===== src/rtl/spi_slave_pkg.sv =====
// Shared definitions for the SPI register slave: mode numbers, FSM states, R/W bit encoding.
package spi_slave_pkg;

  localparam int MODE0 = 0;
  localparam int MODE1 = 1;
  localparam int MODE2 = 2;
  localparam int MODE3 = 3;

  typedef enum logic [2:0] {
    IDLE,
    ADDR,
    WDATA,
    RDATA,
    DONE
  } state_t;

  localparam logic RW_WRITE = 1'b0;
  localparam logic RW_READ  = 1'b1;

endpackage


===== src/rtl/spi_sync_edge.sv =====
// Two-flop synchroniser for a bundle of asynchronous pins, with rise/fall detect on bit 0.
module spi_sync_edge #(
  parameter int           W       = 1,
  parameter logic [W-1:0] RST_VAL = '0
) (
  input  logic         clk_i,
  input  logic         rst_i,
  input  logic [W-1:0] d_i,
  output logic [W-1:0] q_o,
  output logic         rise_o,
  output logic         fall_o
);

  logic [W-1:0] meta_q;
  logic [W-1:0] sync_q;
  logic         prev_q;

  always_ff @(posedge clk_i or posedge rst_i) begin
    if (rst_i) begin
      meta_q <= RST_VAL;
      sync_q <= RST_VAL;
      prev_q <= RST_VAL[0];
    end else begin
      meta_q <= d_i;
      sync_q <= meta_q;
      prev_q <= sync_q[0];
    end
  end

  assign q_o    = sync_q;
  assign rise_o = sync_q[0] & ~prev_q;
  assign fall_o = ~sync_q[0] & prev_q;

endmodule


===== src/rtl/spi_reg_slave.sv =====
// SPI register-access slave: oversampled pins, all four SPI modes, write and read frames.
// Define SPI_STREAM_EN to keep transferring auto-incremented words while SEN stays low.
module spi_reg_slave
  import spi_slave_pkg::*;
#(
  parameter int ADDR_W   = 12,
  parameter int DATA_W   = 8,
  parameter int PAD_W    = 3,
  parameter int SPI_MODE = MODE0
) (
  input  logic              clk_i,
  input  logic              rst_i,
  input  logic              sclk_i,
  input  logic              sen_i,
  input  logic              sdi_i,
  output logic              sdo_o,
  output logic              sdo_oe_o,
  output logic              wr_valid_o,
  output logic [ADDR_W-1:0] wr_addr_o,
  output logic [DATA_W-1:0] wr_data_o,
  output logic              rd_req_o,
  output logic [ADDR_W-1:0] rd_addr_o,
  input  logic [DATA_W-1:0] rd_data_i,
  output logic              frame_err_o
);

  localparam int   FRAME_W = 1 + PAD_W + ADDR_W + DATA_W;
  localparam int   HDR_W   = FRAME_W - DATA_W;
  localparam int   CNT_W   = $clog2(FRAME_W + 1);
  localparam logic CPOL    = ((SPI_MODE >> 1) & 1) != 0;
  localparam logic CPHA    = (SPI_MODE & 1) != 0;

  logic [2:0] pins_s;
  logic       sclk_rise, sclk_fall;
  logic       sen_s, sdi_s;
  logic       lead_e, trail_e, sample_e, shift_e;

  spi_sync_edge #(
    .W       (3),
    .RST_VAL ({1'b0, 1'b1, CPOL})
  ) u_sync (
    .clk_i  (clk_i),
    .rst_i  (rst_i),
    .d_i    ({sdi_i, sen_i, sclk_i}),
    .q_o    (pins_s),
    .rise_o (sclk_rise),
    .fall_o (sclk_fall)
  );

  assign sen_s    = pins_s[1];
  assign sdi_s    = pins_s[2];
  assign lead_e   = CPOL ? sclk_fall : sclk_rise;
  assign trail_e  = CPOL ? sclk_rise : sclk_fall;
  assign sample_e = CPHA ? trail_e : lead_e;
  assign shift_e  = CPHA ? lead_e : trail_e;

  state_t            state_q;
  logic [CNT_W-1:0]  bit_cnt_q;
  logic [ADDR_W-1:0] addr_sh_q, cur_addr_q, wr_addr_q, rd_addr_q;
  logic [DATA_W-1:0] data_sh_q, wr_data_q, out_q;
  logic              rw_q, first_q, word_seen_q, rd_pend_q;
  logic              sdo_oe_q, wr_valid_q, rd_req_q, frame_err_q;

  logic [ADDR_W-1:0] addr_next, addr_inc;
  logic [DATA_W-1:0] data_next;
  logic              hdr_last, word_last, abort_err;

  assign addr_next = ADDR_W'({addr_sh_q, sdi_s});
  assign data_next = DATA_W'({data_sh_q, sdi_s});
  assign addr_inc  = cur_addr_q + 1'b1;
  assign hdr_last  = bit_cnt_q == CNT_W'(HDR_W - 1);
  assign word_last = bit_cnt_q == CNT_W'(DATA_W - 1);
  // Releasing SEN exactly on a word boundary after at least one word is a clean end.
  assign abort_err = !(bit_cnt_q == '0 && word_seen_q);

  always_ff @(posedge clk_i or posedge rst_i) begin
    if (rst_i) begin
      state_q     <= IDLE;
      bit_cnt_q   <= '0;
      addr_sh_q   <= '0;
      cur_addr_q  <= '0;
      wr_addr_q   <= '0;
      rd_addr_q   <= '0;
      data_sh_q   <= '0;
      wr_data_q   <= '0;
      out_q       <= '0;
      rw_q        <= RW_WRITE;
      first_q     <= 1'b0;
      word_seen_q <= 1'b0;
      rd_pend_q   <= 1'b0;
      sdo_oe_q    <= 1'b0;
      wr_valid_q  <= 1'b0;
      rd_req_q    <= 1'b0;
      frame_err_q <= 1'b0;
    end else begin
      wr_valid_q  <= 1'b0;
      rd_req_q    <= 1'b0;
      frame_err_q <= 1'b0;
      rd_pend_q   <= rd_req_q;

      case (state_q)
        IDLE: begin
          sdo_oe_q <= 1'b0;
          if (!sen_s) begin
            state_q     <= ADDR;
            bit_cnt_q   <= '0;
            addr_sh_q   <= '0;
            data_sh_q   <= '0;
            rw_q        <= RW_WRITE;
            word_seen_q <= 1'b0;
          end
        end

        ADDR: begin
          if (sen_s) begin
            state_q     <= IDLE;
            frame_err_q <= 1'b1;
          end else if (sample_e) begin
            bit_cnt_q <= bit_cnt_q + 1'b1;
            addr_sh_q <= addr_next;
            if (bit_cnt_q == '0) rw_q <= sdi_s;
            if (hdr_last) begin
              bit_cnt_q  <= '0;
              cur_addr_q <= addr_next;
              if (rw_q == RW_READ) begin
                rd_req_q  <= 1'b1;
                rd_addr_q <= addr_next;
                out_q     <= '0;
                first_q   <= 1'b1;
                sdo_oe_q  <= 1'b1;
                state_q   <= RDATA;
              end else begin
                state_q <= WDATA;
              end
            end
          end
        end

        WDATA: begin
          if (sample_e && word_last) begin
            wr_valid_q  <= 1'b1;
            wr_addr_q   <= cur_addr_q;
            wr_data_q   <= data_next;
            bit_cnt_q   <= '0;
            word_seen_q <= 1'b1;
`ifdef SPI_STREAM_EN
            cur_addr_q  <= addr_inc;
            state_q     <= sen_s ? IDLE : WDATA;
`else
            state_q     <= sen_s ? IDLE : DONE;
`endif
          end else if (sen_s) begin
            state_q     <= IDLE;
            frame_err_q <= abort_err;
          end else if (sample_e) begin
            bit_cnt_q <= bit_cnt_q + 1'b1;
            data_sh_q <= data_next;
          end
        end

        RDATA: begin
          if (sample_e && word_last) begin
            bit_cnt_q   <= '0;
            word_seen_q <= 1'b1;
`ifdef SPI_STREAM_EN
            if (sen_s) begin
              state_q  <= IDLE;
              sdo_oe_q <= 1'b0;
            end else begin
              cur_addr_q <= addr_inc;
              rd_addr_q  <= addr_inc;
              rd_req_q   <= 1'b1;
              first_q    <= 1'b1;
            end
`else
            state_q  <= sen_s ? IDLE : DONE;
            sdo_oe_q <= 1'b0;
`endif
          end else if (sen_s) begin
            state_q     <= IDLE;
            sdo_oe_q    <= 1'b0;
            frame_err_q <= abort_err;
          end else begin
            if (sample_e) bit_cnt_q <= bit_cnt_q + 1'b1;
            // The first shift edge of a word keeps the freshly loaded MSB on the line.
            if (shift_e) begin
              if (first_q) first_q <= 1'b0;
              else out_q <= {out_q[DATA_W-2:0], 1'b0};
            end
          end
        end

        DONE: begin
          sdo_oe_q <= 1'b0;
          if (sen_s) state_q <= IDLE;
        end

        default: state_q <= IDLE;
      endcase

      if (rd_pend_q) out_q <= rd_data_i;
    end
  end

  assign sdo_oe_o    = sdo_oe_q & ~sen_s;
  assign sdo_o       = sdo_oe_o & out_q[DATA_W-1];
  assign wr_valid_o  = wr_valid_q;
  assign wr_addr_o   = wr_addr_q;
  assign wr_data_o   = wr_data_q;
  assign rd_req_o    = rd_req_q;
  assign rd_addr_o   = rd_addr_q;
  assign frame_err_o = frame_err_q;

endmodule


===== config.mk =====
export PLATFORM = ihp-sg13g2
export DESIGN_NAME = spi_reg_slave
export DESIGN_NICKNAME = d
export VERILOG_FILES = /design/src/rtl/spi_slave_pkg.sv /design/src/rtl/spi_sync_edge.sv /design/src/rtl/spi_reg_slave.sv
export SDC_FILE = /design/constraint.sdc
export NUM_CORES = 1
export LEC_CHECK = 0
export BUFFER_PORTS_ARGS = -buffer_cell sg13g2_buf_2
export CAP_MARGIN = 5
export CORE_MARGIN = 35
export CORE_UTILIZATION = 51
export DETAILED_ROUTE_END_ITERATION = 16
export PLACE_DENSITY = 0.77
export SLEW_MARGIN = 20
export SYNTH_ARGS = -nofsm -noshare
export SYNTH_HDL_FRONTEND = slang
export SYNTH_HIERARCHICAL = 1
export SYNTH_SLANG_ARGS = --single-unit

===== constraint.sdc =====
create_clock -name clk_i -period 2 [get_ports clk_i]
set_clock_uncertainty 0.1 [all_clocks]
set_input_delay 0.4 -clock clk_i [delete_from_list [all_inputs] [get_ports clk_i]]
set_output_delay 0.4 -clock clk_i [all_outputs]
set_load 0.02 [all_outputs]

===== ihp-sg13g2_excerpts/config.mk =====
# From ihp-sg13g2/config.mk (excerpt)
# A value set with ?= is a default, which the design's own settings replace.
export DONT_USE_CELLS += \
sg13g2_lgcp_1 \
sg13g2_sighold \
sg13g2_slgcp_1 \
sg13g2_dfrbp_2
export IO_PLACER_V ?= Metal2
export IO_PLACER_H ?= Metal3
export CORE_MARGIN ?= 17.5
export PLACE_DENSITY ?= 0.65
export MIN_ROUTING_LAYER    ?= Metal2
export MAX_ROUTING_LAYER    ?= Metal5

===== ihp-sg13g2_excerpts/tech.lef =====
# From ihp-sg13g2/lef/sg13g2_tech.lef (excerpt)
LAYER Metal2
  TYPE ROUTING ;
  DIRECTION VERTICAL ;
  PITCH 0.48 ;
  WIDTH 0.20 ;
END Metal2
LAYER Metal3
  TYPE ROUTING ;
  DIRECTION HORIZONTAL ;
  PITCH 0.42 ;
  WIDTH 0.20 ;
END Metal3
LAYER Metal4
  TYPE ROUTING ;
  DIRECTION VERTICAL ;
  PITCH 0.48 ;
  WIDTH 0.20 ;
END Metal4
LAYER Metal5
  TYPE ROUTING ;
  DIRECTION HORIZONTAL ;
  PITCH 0.42 ;
  WIDTH 0.20 ;
END Metal5
# From ihp-sg13g2/lef/sg13g2_stdcell.lef (excerpt)
SITE CoreSite
  CLASS CORE ;
  SIZE 0.48 BY 3.78 ;
END CoreSite

===== ihp-sg13g2_excerpts/setRC.tcl =====
# From ihp-sg13g2/setRC.tcl (excerpt)
# Resistance in kohm and capacitance in pF, per um of wire. Final timing uses extracted values instead.
set_layer_rc -layer Metal2 -resistance 2.53519E-03 -capacitance 1.69121E-04
set_layer_rc -layer Metal3 -resistance 1.54329E-03 -capacitance 1.82832E-04
set_layer_rc -layer Metal4 -resistance 6.31424E-04 -capacitance 1.66454E-04
set_layer_rc -layer Metal5 -resistance 6.84051E-04 -capacitance 8.57431E-05
set_wire_rc -signal -resistance 2.07259E-03 -capacitance 1.73072E-04
set_wire_rc -clock -resistance 2.48603E-03 -capacitance 1.44812E-04

===== ihp-sg13g2_excerpts/cells.lib =====
/* Excerpt of the cell library that the flow read, with its values unchanged. It holds, for a
   selection of cell families, the type with the most instances after synthesis (run 1). Some cells
   of the worst setup path after synthesis (run 1) are included. Delay tables are given for some
   arcs of that path. The other tables are samples, cut to their first index points. Everything else
   is left out. */
/* ihp-sg13g2/lib/sg13g2_stdcell_typ_1p20V_25C.lib */
library (sg13g2_stdcell_typ_1p20V_25C) {
  delay_model : table_lookup;
  capacitive_load_unit (1,pf);
  leakage_power_unit : "1pW";
  time_unit : "1ns";
  voltage_unit : "1V";
  input_threshold_pct_fall : 50;
  input_threshold_pct_rise : 50;
  nom_temperature : 25;
  nom_voltage : 1.2;
  output_threshold_pct_fall : 50;
  output_threshold_pct_rise : 50;
  slew_lower_threshold_pct_fall : 20;
  slew_lower_threshold_pct_rise : 20;
  slew_upper_threshold_pct_fall : 80;
  slew_upper_threshold_pct_rise : 80;
  operating_conditions (sg13g2_stdcell_typ_1p20V_25C) {
    process : 1;
    temperature : 25;
    voltage : 1.2;
  }
  lu_table_template (TIMING_DELAY_7x7ds1) {
    variable_1 : input_net_transition;
    variable_2 : total_output_net_capacitance;
  }
  power_lut_template (passive_POWER_7x1ds1) {
    variable_1 : input_transition_time;
  }
  cell (sg13g2_and2_1) {
    area : 9.072;
    pin (X) {
      direction : "output";
      function : "(A*B)";
      max_capacitance : 0.3;
      timing () {
        related_pin : "A";
        timing_sense : positive_unate;
        timing_type : combinational;
        cell_rise (TIMING_DELAY_7x7ds1) {
          index_1 ("0.0186, 0.0966, 0.174, 0.3294, 0.6408, 1.263, 2.5074");
          index_2 ("0.001, 0.0234, 0.039, 0.0648, 0.108, 0.18, 0.3");
          values ( \
            "0.0662975, 0.135082, 0.178785, 0.250414, 0.370133, 0.569514, 0.901405", \
            "0.0984872, 0.168245, 0.211872, 0.283658, 0.403311, 0.603293, 0.934841", \
            "0.119611, 0.190195, 0.234048, 0.305842, 0.425474, 0.624939, 0.957404", \
            "0.149466, 0.222967, 0.266575, 0.337999, 0.457728, 0.657588, 0.989787", \
            "0.189275, 0.270038, 0.31354, 0.384691, 0.503639, 0.703789, 1.03538", \
            "0.24278, 0.336912, 0.380839, 0.4522, 0.570777, 0.769751, 1.10164", \
            "0.314294, 0.430414, 0.478318, 0.550556, 0.670703, 0.870141, 1.2022" \
          );
        }
      }
    }
    pin (A) {
      direction : "input";
      capacitance : 0.00254256;
    }
    pin (B) {
      direction : "input";
      capacitance : 0.00253612;
    }
  }
  cell (sg13g2_buf_2) {
    area : 9.072;
    pin (X) {
      direction : "output";
      function : "A";
      max_capacitance : 0.6;
      timing () {
        related_pin : "A";
        timing_sense : positive_unate;
        timing_type : combinational;
        cell_rise (TIMING_DELAY_7x7ds1) {
          index_1 ("0.0186, 0.0966, 0.174, 0.3294, 0.6408, 1.263, 2.5074");
          index_2 ("0.001, 0.0468, 0.078, 0.1296, 0.216, 0.36, 0.6");
          values ( \
            "0.0560683, 0.126202, 0.169967, 0.241918, 0.362315, 0.562233, 0.895548", \
            "0.0935084, 0.164723, 0.20844, 0.280341, 0.400506, 0.601202, 0.934418", \
            "0.117733, 0.190429, 0.234213, 0.306203, 0.42641, 0.626761, 0.960431", \
            "0.152792, 0.229717, 0.272788, 0.344359, 0.46425, 0.664215, 0.997503", \
            "0.200937, 0.287749, 0.330368, 0.401223, 0.520785, 0.719891, 1.05289", \
            "0.26609, 0.368462, 0.411913, 0.48229, 0.601108, 0.800279, 1.13212", \
            "0.354724, 0.48041, 0.528316, 0.600564, 0.719995, 0.917843, 1.24889" \
          );
        }
      }
    }
    pin (A) {
      direction : "input";
      capacitance : 0.00261926;
    }
  }
  cell (sg13g2_dfrbpq_1) {
    area : 48.9888;
    cell_leakage_power : 510.516;
    pin (Q) {
      direction : "output";
      function : "IQ";
      max_capacitance : 0.3;
    }
    pin (CLK) {
      direction : "input";
      capacitance : 0.00276968;
      internal_power () {
        rise_power (passive_POWER_7x1ds1) {
          index_1 ("0.0186, 0.0966");
          values ( \
            "0.0110468, 0.0106605" \
          );
        }
      }
    }
    pin (D) {
      direction : "input";
      capacitance : 0.00141962;
    }
    pin (RESET_B) {
      direction : "input";
      capacitance : 0.00508666;
    }
    ff (IQ,IQN) {
      clear : "RESET_B'";
      clocked_on : "CLK";
      next_state : "D";
    }
  }
  cell (sg13g2_inv_1) {
    area : 5.4432;
    cell_leakage_power : 63.0032;
    pin (Y) {
      direction : "output";
      function : "!(A)";
      max_capacitance : 0.3;
    }
    pin (A) {
      direction : "input";
      capacitance : 0.00286745;
    }
  }
  cell (sg13g2_mux2_1) {
    area : 18.144;
    cell_leakage_power : 246.339;
    pin (X) {
      direction : "output";
      function : "(!S*A0)+(S*A1)";
      max_capacitance : 0.3;
    }
    pin (A0) {
      direction : "input";
      capacitance : 0.00278055;
    }
    pin (A1) {
      direction : "input";
      capacitance : 0.00288461;
    }
    pin (S) {
      direction : "input";
      capacitance : 0.00505031;
    }
  }
  cell (sg13g2_nand2_1) {
    area : 7.2576;
    cell_leakage_power : 81.2456;
    pin (Y) {
      direction : "output";
      function : "!(A*B)";
      max_capacitance : 0.3;
    }
    pin (A) {
      direction : "input";
      capacitance : 0.00288593;
    }
    pin (B) {
      direction : "input";
      capacitance : 0.00297812;
    }
  }
  cell (sg13g2_o21ai_1) {
    area : 9.072;
    cell_leakage_power : 126.64;
    pin (Y) {
      direction : "output";
      function : "!((A1+A2)*B1)";
      max_capacitance : 0.3;
    }
    pin (A1) {
      direction : "input";
      capacitance : 0.00337155;
    }
    pin (A2) {
      direction : "input";
      capacitance : 0.0033406;
    }
    pin (B1) {
      direction : "input";
      capacitance : 0.00320963;
    }
  }
}

[Use of the excerpt's cells after synthesis (run 1)]
Instances and area
  dfrbpq_1: count 93, area 4556.0 um^2
  mux2_1: count 52, area 943.5 um^2
  o21ai_1: count 21, area 190.5 um^2
  inv_1: count 21, area 114.3 um^2
  nand2_1: count 20, area 145.2 um^2
  and2_1: count 15, area 136.1 um^2
  buf_2: count 6, area 54.4 um^2
  other types (20): count 97, area 1013.8 um^2
  all cells: count 325, area 7153.7 um^2

[Slew, load and delay along the worst setup path after synthesis (run 1)]
OpenSTA, ideal clock, no wires.
Start of the path
  path type: register to register
  clock arrival at the launching flip-flop: 0.0000 ns
Arc by arc
  dfrbpq_1: arc CLK to Q, edge in and out rise to rise, input slew 0.0000 ns, fanout 3, output load 0.0067 pF, cell delay 0.1639 ns
  nor2b_1: arc B_N to Y, edge in and out rise to rise, input slew 0.0390 ns, fanout 6, output load 0.0163 pF, cell delay 0.1702 ns
  nand4_1: arc D to Y, edge in and out rise to fall, input slew 0.1509 ns, fanout 3, output load 0.0143 pF, cell delay 0.2310 ns
  nor2_2: arc B to Y, edge in and out fall to rise, input slew 0.1933 ns, fanout 6, output load 0.0190 pF, cell delay 0.1470 ns
  and2_1: arc A to X, edge in and out rise to rise, input slew 0.1238 ns, fanout 1, output load 0.0023 pF, cell delay 0.1100 ns
  buf_1: arc A to X, edge in and out rise to rise, input slew 0.0281 ns, fanout 3, output load 0.0104 pF, cell delay 0.0814 ns
  buf_2: arc A to X, edge in and out rise to rise, input slew 0.0524 ns, fanout 10, output load 0.0510 pF, cell delay 0.1488 ns
  mux2_1: arc S to X, edge in and out rise to fall, input slew 0.1127 ns, fanout 1, output load 0.0014 pF, cell delay 0.1777 ns
End of the path
  arrival time: 1.2299 ns
  required time: 1.7779 ns
  slack: 0.5481 ns

==> summary.txt, run 1 <==
Route
  – Metal3 Wirelength: 5.26 mm
  – Via count: 2,524
  – Drt drc: 0
  – Vias/cell: 6.19
  – TritonRoute pass-1 iters: 4
  – WL Metal4: 150 µm
  – Post-route ant nets: 0
  – Initial DRC Count: 135
  – Drt wl/cell: 28.8 µm
  – Metal2 WL: 6.33 mm
  – WL final: 11.7 mm

Global route
  – Initial antenna violation count: 0
  – Overflow after GRT: 0
  – All-Layer GR Usage: 0.0447
  – Routing usage on Metal4: 0
  – Metal3 usage: 0.0737
  – Largest net degree at the start of global routing: 17
  – First-pass GRT wire length: 18.2 mm
  – Peak-usage layer in the global routing report: Metal2
  – Metal2 Track Usage GR: 0.109
  – Number of global-route vias before repair: 2,732

Clock network
  – Hold buffer count at cts: 0
  – CTS tree: built
  – Clock root buffer master: buf_4
  – Clock transition at path regs: 0.04 ns
  – Total CTS buffers: 17
  – Setup Buffers After CTS: 0
  – Post_cts resized: 0
  – Clk Latency, worst-skew pair: 0.33 ns
  – CTS H-tree depth: 4
  – Clock Path Buffers: 2
  – Sink Count: 93

Timing
  – Worst-margin pin slew: 0.303 ns
  – Tmin final: 1.74 ns
  – Sum Neg Setup Slack: 0 ns
  – Fin. Hold Viols: 0
  – Min Hold Slack: 0.0545 ns
  – Setup violators final: 0
  – Slew headroom: 0.879
  – Max-fanout violation count: 1
  – Final worst-path cycle share: 0.871
  – Max Slew Vio Count: 0
  – Fmax: 574 MHz
  – RSZ-0062 raised after global routing: no

Die
  – Die Wd: 188 µm
  – Boundary pin count: 50
  – Core area: 13,400 µm²
  – Die ar.: 35,500 µm²
  – Die Ht: 188 µm
  – Initial Utilization: 0.534
  – FP Rows: 30
  – Tap cell count: 0

Cells and area
  – Final net count: 420
  – Multi-input gate area: 2320 µm²
  – Synth-to-Final Area Change: 12.7%
  – Fill count: 675
  – FF+latch area: 4560 µm²
  – Ant diodes: 0
  – Cell area after layout: 8060 µm²
  – Share of layout cells above drive strength 1: 0.181
  – Post-Layout Cell Count: 408

Logic synthesis
  – Avg Cell Area, Syn: 22.0 µm²
  – Mapped Cells: 325
  – Warning count from the yosys run: 4
  – Cell Area, Synth: 7150 µm²
  – Syn nets: 338
  – Synth Register Bits: 93
  – Sequential share of the synthesized area: 0.637
  – Post-synth cell types: 27

Placement
  – Hpwl dp: 9.04 mm
  – Placed instance count: 388
  – Dpl cell area: 7650 µm²
  – RD Place Congestion: 0.504
  – Port bufs: 49

Critical path
  – Reg2Reg Depth: 6
  – WS Path Type: reg2reg
  – CP required: 2.11 ns
  – Worst Path Max Fanout: 8
  – CP Data Arrival Time: 1.85 ns
  – CP startpoint kind: register
  – R2r setup slk: 0.26 ns
  – R2R Path End: wr_addr_o[6]
  – RR Startpoint: u_sync/q_o[0]
  – Crit. End Element: register

Flow run
  – Max_cap viols: 0

Power
  – Leakage: 382 nW
  – PwrDens: 455 nW/µm²
  – Max VDD drop: 0.00475 V

Min path
  – Worst Hold Path EP: u_sync/meta_q[2]
  – Hold Path Stages: 1
  – Worst hold start: sdi_i
  – Class of the tightest hold or removal check: in2reg

Run status
  – Status: finished, violations left
  – Violated checks: fanout limit
[cell usage in the layout (no fill, tap or decap), types with 4 or more instances in the layout]
master | netlist | routed
nand3_1 | 6 | 6
and2_1 | 15 | 15
o21ai_1 | 21 | 21
nand2_1 | 20 | 20
a21oi_1 | 8 | 8
dfrbpq_1 | 93 | 93
inv_1 | 21 | 23
nand3b_1 | 7 | 7
mux2_1 | 52 | 52
nand4_1 | 4 | 4
nor2_1 | 12 | 12
buf_8 | 2 | 16
buf_2 | 6 | 51
nand2b_1 | 4 | 4
a21o_1 | 10 | 10
a22oi_1 | 13 | 13
buf_1 | 6 | 27
nor2b_1 | 12 | 12
[logic make-up after synthesis]
family,count (synthesis),share of synthesized area
AOI/OAI and AO/OA,52,0.0742
buffers and inverters,36,0.0383
DFF,93,0.637
muxes,52,0.132
and+or+nand+nor,92,0.119
[through the flow]
stage	setup slack, ns	util	total power, mW
after floorplan	0.542	-	2.63
after global placement	0.330	0.572	2.66
after detailed placement	0.259	0.572	2.66
after CTS	0.252	0.602	3.69
after global routing	0.135	0.602	3.77
final	0.258	0.602	3.67
[how the worst max path moves through the flow]
stage | depth (start not counted) | from | endpoint | slack (ns)
2_1_floorplan | 1 | rst_i | addr_sh_q[0] | 0.54
3_3_place_gp | 6 | u_sync/q_o[0] | wr_addr_o[4] | 0.33
3_5_place_dp | 6 | u_sync/q_o[0] | wr_addr_o[6] | 0.26
4_1_cts | 6 | u_sync/q_o[0] | wr_addr_o[6] | 0.25
5_1_grt | 6 | u_sync/q_o[0] | wr_addr_o[6] | 0.13
6_report | 6 | u_sync/q_o[0] | wr_addr_o[6] | 0.26
[registers in the layout (all words and copies together), names as in the netlist]
| signal | cells |
|---|---|
| first_q | 1 |
| state_q | 3 |
| data_sh_q | 7 |
| u_sync/meta_q | 3 |
| wr_addr_o | 12 |
| u_sync/prev_q | 1 |
| rw_q | 1 |
| u_sync/q_o | 3 |
| cur_addr_q | 12 |
| rd_addr_o | 12 |
| addr_sh_q | 11 |
| frame_err_o | 1 |
| wr_data_o | 8 |
| bit_cnt_q | 5 |
| out_q | 8 |
| rd_req_o | 1 |
| rd_pend_q | 1 |
| wr_valid_o | 1 |
| sdo_oe_q | 1 |
| word_seen_q | 1 |
[power breakdown]
part	total (mW)	switching (mW)	internal [mW]
combinational	0.0985	0.0628	0.0356
clock	1.04	0.429	0.607
sequential	2.54	0.0172	2.52
[final cells by class]
class | count | area share
clock inverters | 3 | 0.00203
repair buffers | 78 | 0.0817
inverters | 21 | 0.0144
flip-flops and latches | 93 | 0.565
clock buffers | 17 | 0.0486
multi-input cells | 196 | 0.288
[cell usage after synthesis (all sizes together)]
cell type	count	area [µm²]
nor2	14	109
a21oi	8	72.6
nand3b	7	88.9
nor3	1	16.3
or2	2	18.1
and3	2	25.4
nor2b	13	122
nand2b	4	36.3
mux2	52	943
nand2	20	145
inv	21	114
and2	15	136
nand4	4	43.5
o21ai	21	191
a22oi	13	141
dfrbpq	93	4560
a21o	10	127
nand3	6	54.4
and4	3	43.5
nor4	1	10.9
buf	15	160
[metal layers]
| layer | up-vias | share of wire |
|---|---|---|
| Metal5 | - | 0 |
| Metal4 | 0 | 0.013 |
| Metal1 | 1362 | - |
| Metal2 | 1125 | 0.54 |
| Metal3 | 37 | 0.45 |
[worst max-delay path, cell delays in order, from the launching register on]
cell	delay [ns]
dfrbpq_1	0.19
nor2b_1	0.20
nand4_1	0.27
nor2_2	0.19
and2_1	0.27
buf_2	0.21
mux2_1	0.19
No activity file was read; power rests on OpenSTA's default activity.
==> run 2: changes to the inputs <==
PLACE_DENSITY = default   (was 0.77)
PLACE_DENSITY_LB_ADDON = 0.2   (was default)
==> summary.txt, run 2 (synthesis results as in run 1) <==
Clock network
  – CTS H-tree depth: 4
  – Setup Buffers After CTS: 0
  – Clock Path Buffers: 2
  – Clk Latency, worst-skew pair: 0.33 ns
  – Clock transition at path regs: 0.03 ns
  – Sink Count: 93
  – Post_cts resized: 0
  – Total CTS buffers: 17
  – Clock root buffer master: buf_4
  – CTS tree: built
  – Hold buffer count at cts: 0

Critical path
  – R2R Path End: wr_addr_o[4]
  – Crit path cell chain: nor2b_1, nand4_1, nor2_2, and2_1, buf_1, mux2_1
  – CP peak stage delay: 0.27 ns
  – Crit-path slowest cell: nand4_1
  – RR Startpoint: u_sync/q_o[0]
  – CP required: 2.12 ns
  – Worst Path Max Fanout: 8
  – Reg2Reg Depth: 6
  – WS Path Type: reg2reg
  – CP startpoint kind: register
  – R2r setup slk: 0.18 ns
  – CP Data Arrival Time: 1.93 ns
  – Crit. End Element: register

Min path
  – Worst hold start: sdi_i
  – Class of the tightest hold or removal check: in2reg
  – Worst Hold Path EP: u_sync/meta_q[2]
  – Hold Path Stages: 1

Run status
  – Status: finished, violations left
  – Violated checks: fanout limit

Timing
  – Max Slew Vio Count: 0
  – Setup violators final: 0
  – Fmax: 551 MHz
  – Slew headroom: 0.859
  – Tmin final: 1.82 ns
  – Sum Neg Setup Slack: 0 ns
  – Fin. Hold Viols: 0
  – RSZ-0062 raised after global routing: no
  – Worst-margin pin slew: 0.354 ns
  – Final worst-path cycle share: 0.908
  – Max-fanout violation count: 1

Power
  – PwrDens: 455 nW/µm²
  – Max VDD drop: 0.00478 V
  – Overall power: 3.68 mW
  – Leakage: 381 nW

Die
  – Die Wd: 188 µm
  – FP Rows: 30
  – Die Ht: 188 µm
  – Tap cell count: 0
  – Core area: 13,400 µm²
  – Boundary pin count: 50
  – Die ar.: 35,500 µm²
  – Initial Utilization: 0.534

Cells and area
  – Ant diodes: 0
  – Synth-to-Final Area Change: 13.1%
  – Share of layout cells above drive strength 1: 0.178
  – Most frequent cells in the layout: dfrbpq_1 (93), mux2_1 (52), buf_2 (49), buf_1 (30), inv_1 (23)
  – Commonest non-fill, non-tap cell in the layout: dfrbpq_1
  – Final net count: 422

Placement
  – Hpwl dp: 9.17 mm
  – Port bufs: 49
  – RD Place Congestion: 0.500

Route
  – Initial DRC Count: 97
  – Drt wl/cell: 29.3 µm
  – WL final: 12.0 mm
  – Vias/cell: 6.17
  – Drt drc: 0
  – TritonRoute pass-1 iters: 4
  – Post-route ant nets: 0
  – Via count: 2,529

Global route
  – First-pass GRT wire length: 18.9 mm
  – Number of global-route vias before repair: 2,710
  – Overflow after GRT: 0
  – Initial antenna violation count: 0
  – All-Layer GR Usage: 0.0464
  – Largest net degree at the start of global routing: 17

Flow run
  – Max_cap viols: 0
-- run 2: cell type report --
class	count	area, µm²
clock inverters	3	16.3
fillers	666	5300
inverters	21	116
multi-input cells	196	2320
clock buffers	17	392
flip-flops and latches	93	4560
repair buffers	80	686
-- run 2: worst max path at each step --
stage / slack [ns] / startpoint / end / cells past startpoint
after CTS: 0.17 / u_sync/q_o[0] / wr_addr_o[4] / 6
final: 0.18 / u_sync/q_o[0] / wr_addr_o[4] / 6
after global placement: 0.30 / u_sync/q_o[0] / wr_addr_o[4] / 6
after floorplan: 0.54 / rst_i / addr_sh_q[0] / 1
after detailed placement: 0.22 / u_sync/q_o[0] / wr_addr_o[4] / 6
after global routing: 0.08 / u_sync/q_o[0] / wr_addr_o[4] / 6
-- run 2: critical path: cells and delay by family, from the launching register on --
kind / cells / cell delay (ns)
and+or+nand+nor: 4 / 0.95
muxes: 1 / 0.21
DFF: 1 / 0.20
buffers and inverters: 1 / 0.25
-- run 2: power by group --
group | internal, mW | switching (mW)
logic | 0.0365 | 0.0632
registers | 2.52 | 0.0172
clock network | 0.607 | 0.436
-- run 2: stage by stage --
stage | instance area [µm²] | instances | hold WS [ns] | setup WS, ns | util
after CTS | 8090 | 410 | 0.0407 | 0.168 | 0.604
after global placement | 7680 | 390 | 0.0854 | 0.300 | 0.574
after detailed placement | 7680 | 390 | 0.0842 | 0.216 | 0.574
after global routing | 8090 | 410 | 0.0231 | 0.0777 | 0.604
after floorplan | 7160 | 325 | 0.0836 | 0.542 | -
final | 8090 | 410 | 0.0552 | 0.184 | 0.604
-- run 2: routing by layer --
layer	wire, µm	global-route usage	part of all wire
Metal5	0	0	0
Metal4	162	0	0.014
Metal3	5210	0.0724	0.43
Metal2	6620	0.118	0.55
==> run 3: changes to the inputs <==
ABC_AREA = 1   (was default)
CORE_ASPECT_RATIO = 1.2   (was default)
clock period = 1.5 ns   (was 2 ns; I/O delays follow)
==> summary.txt, run 3 <==
Timing
  – RSZ-0062 raised after global routing: yes
  – Max Slew Vio Count: 0
  – Final worst-path cycle share: 0.940
  – Max-fanout violation count: 1
  – Fin. Hold Viols: 0
  – Setup slack after layout: 0.0898 ns
  – Setup violators final: 0
  – Slew headroom: 0.905
  – Sum Neg Setup Slack: 0 ns
  – Fmax: 709 MHz
  – Worst-margin pin slew: 0.238 ns
  – Tmin final: 1.41 ns
  – Min Hold Slack: 0.0364 ns

Global route
  – First-pass GRT wire length: 19.2 mm
  – Overflow after GRT: 0
  – All-Layer GR Usage: 0.0471
  – Largest net degree at the start of global routing: 17
  – Number of global-route vias before repair: 3,072
  – Initial antenna violation count: 0

Critical path
  – R2r setup slk: 0.10 ns
  – Reg2Reg Depth: 10
  – CP required: 1.10 ns
  – R2R Path End: out_q[7]
  – RR Startpoint: state_q[1]
  – CP Data Arrival Time: 1.01 ns
  – WS Path Type: reg2out
  – Critical path capture point: sdo_o
  – Crit. End Element: primary output
  – Setup crit start: u_sync/q_o[1]
  – CP startpoint kind: register
  – Worst Path Max Fanout: 8

Logic synthesis
  – Sequential share of the synthesized area: 0.630
  – Warning count from the yosys run: 4
  – Synth Register Bits: 93
  – Yosys top cell by area: dfrbpq_1
  – Cell with the most instances after synthesis: dfrbpq_1
  – Avg Cell Area, Syn: 17.3 µm²
  – Top post-synthesis cells by area: dfrbpq_1 (63%), nand2_1 (8.0%), o21ai_1 (6.7%)
  – Main synth FF type: dfrbpq_1
  – Post-synth cell types: 25
  – Synth top area share: 0.630
  – Post-synth top cells: dfrbpq_1 (93), nand2_1 (80), inv_1 (67), o21ai_1 (53), nor2_1 (25)
  – Syn nets: 432
  – Cell Area, Synth: 7230 µm²
  – Mapped Cells: 419

Cells and area
  – Cell area after layout: 8450 µm²
  – Ant diodes: 0
  – Commonest non-fill, non-tap cell in the layout: dfrbpq_1
  – Final net count: 540
  – Most frequent cells in the layout: dfrbpq_1 (93), nand2_1 (78), inv_1 (68), o21ai_1 (53), buf_2 (52)
  – Post-Layout Cell Count: 528
  – Synth-to-Final Area Change: 16.9%
  – Share of layout cells above drive strength 1: 0.182
  – Finished Core Util: 0.624

Power
  – Sw Share: 0.197
  – Overall power: 5.84 mW
  – Cell Int Power: 4.70 mW
  – Leakage: 365 nW
  – P_sw: 1.15 mW
  – Combinational power share: 0.122
  – Clock share of power: 0.237
  – Sequential group share of total power: 0.642
  – PwrDens: 692 nW/µm²
  – Max VDD drop: 0.0106 V

Route
  – Vias/cell: 5.64
  – Metal3 Wirelength: 5.55 mm
  – Post-route ant nets: 0
  – Drt wl/cell: 23.2 µm
  – WL Metal4: 202 µm
  – Via count: 2,979
  – Initial DRC Count: 150
  – WL final: 12.2 mm
  – TritonRoute pass-1 iters: 4
  – Max layer used: Metal4
  – Metal2 WL: 6.48 mm
  – Drt drc: 0

Clock network
  – Total CTS buffers: 17
  – CTS H-tree depth: 4
  – CTS tree: built
  – Sink Count: 93
  – Clock Path Buffers: 2
  – Clock root buffer master: buf_4
  – Clk Latency, worst-skew pair: 0.33 ns
  – Clock transition at path regs: 0.03 ns

Placement
  – Place WS: 0.0285 ns
  – RD Place Congestion: 0.506
  – Hpwl dp: 9.62 mm
  – Dpl cell area: 7960 µm²
  – Port bufs: 49
  – Placed instance count: 503

Die
  – Boundary pin count: 50
  – Tap cell count: 0
  – Initial Utilization: 0.534
  – Die Ht: 200 µm
  – Core area: 13,500 µm²
  – Die ar.: 35,800 µm²
  – Die Wd: 179 µm
  – FP Rows: 33

Flow run
  – Max_cap viols: 0

Run status
  – Status: finished, violations left
  – Violated checks: fanout limit

Min path
  – Class of the tightest hold or removal check: in2reg
run 3: cell count changes after synthesis, sizes merged, moves of 16 or more:
cell / previous run / this run
mux2: 52 / 8
nor2: 14 / 30
o21ai: 21 / 53
nand2: 20 / 87
nand3: 6 / 22
inv: 21 / 70
run 3: worst min path at each step:
stage,slack (ns),startpoint,cells past startpoint,to
finish,0.04,rd_data_i[0],3,out_q[0]
global route,0.007,rd_data_i[0],3,out_q[0]
CTS,0.03,rd_data_i[0],3,out_q[0]
detailed placement,0.08,u_sync/meta_q[2],0,u_sync/q_o[2]
global placement,0.08,u_sync/meta_q[1],0,u_sync/q_o[1]
floorplan,0.08,u_sync/meta_q[0],0,u_sync/q_o[0]
run 3: worst max-delay path, stage by stage, from the launching register on:
cell      delay [ns]
dfrbpq_1        0.17
inv_1           0.08
buf_2           0.15
nor2b_2         0.09
and2_1          0.10
buf_2           0.10
run 3: kinds of logic after synthesis:
family,count (synthesis),synth area share
and+or+nand+nor,150,0.166
DFF,93,0.630
buffers and inverters,84,0.0728
AOI/OAI and AO/OA,83,0.108
muxes,8,0.0201
xor gates and xnor gates,1,0.00201
run 3: power by group through the flow:
stage	logic, mW	clock network [mW]	registers [mW]
after CTS	0.700	1.41	3.75
after floorplan	0.498	0	3.76
final	0.712	1.38	3.75
after detailed placement	0.690	0	3.78
after global routing	0.798	1.50	3.76
after global placement	0.673	0	3.78
run 3: layout make-up:
cell class,instances,area [µm²]
fill,707,5080
sequential,93,4560
multi-input combinational,242,2160
timing repair buffer,103,924
inverter,70,401
clock buffer,17,392
clock inverter,3,16.3
run 3: timing repair:
action | in CTS | in global routing
gates resized for setup | 1 | 5
endpoints found under the setup margin | 1 | 17
hold buffers | 3 | 0
pin swaps | 0 | 3
endpoints found under the hold margin | 3 | 0
setup buffers | 0 | 2
run 3: per-layer routing:
layer   track usage  vias to the layer above
Metal5            0                        -
Metal2        0.116                     1292
Metal4            0                        0
Metal3       0.0763                       45
Metal1            -                     1642
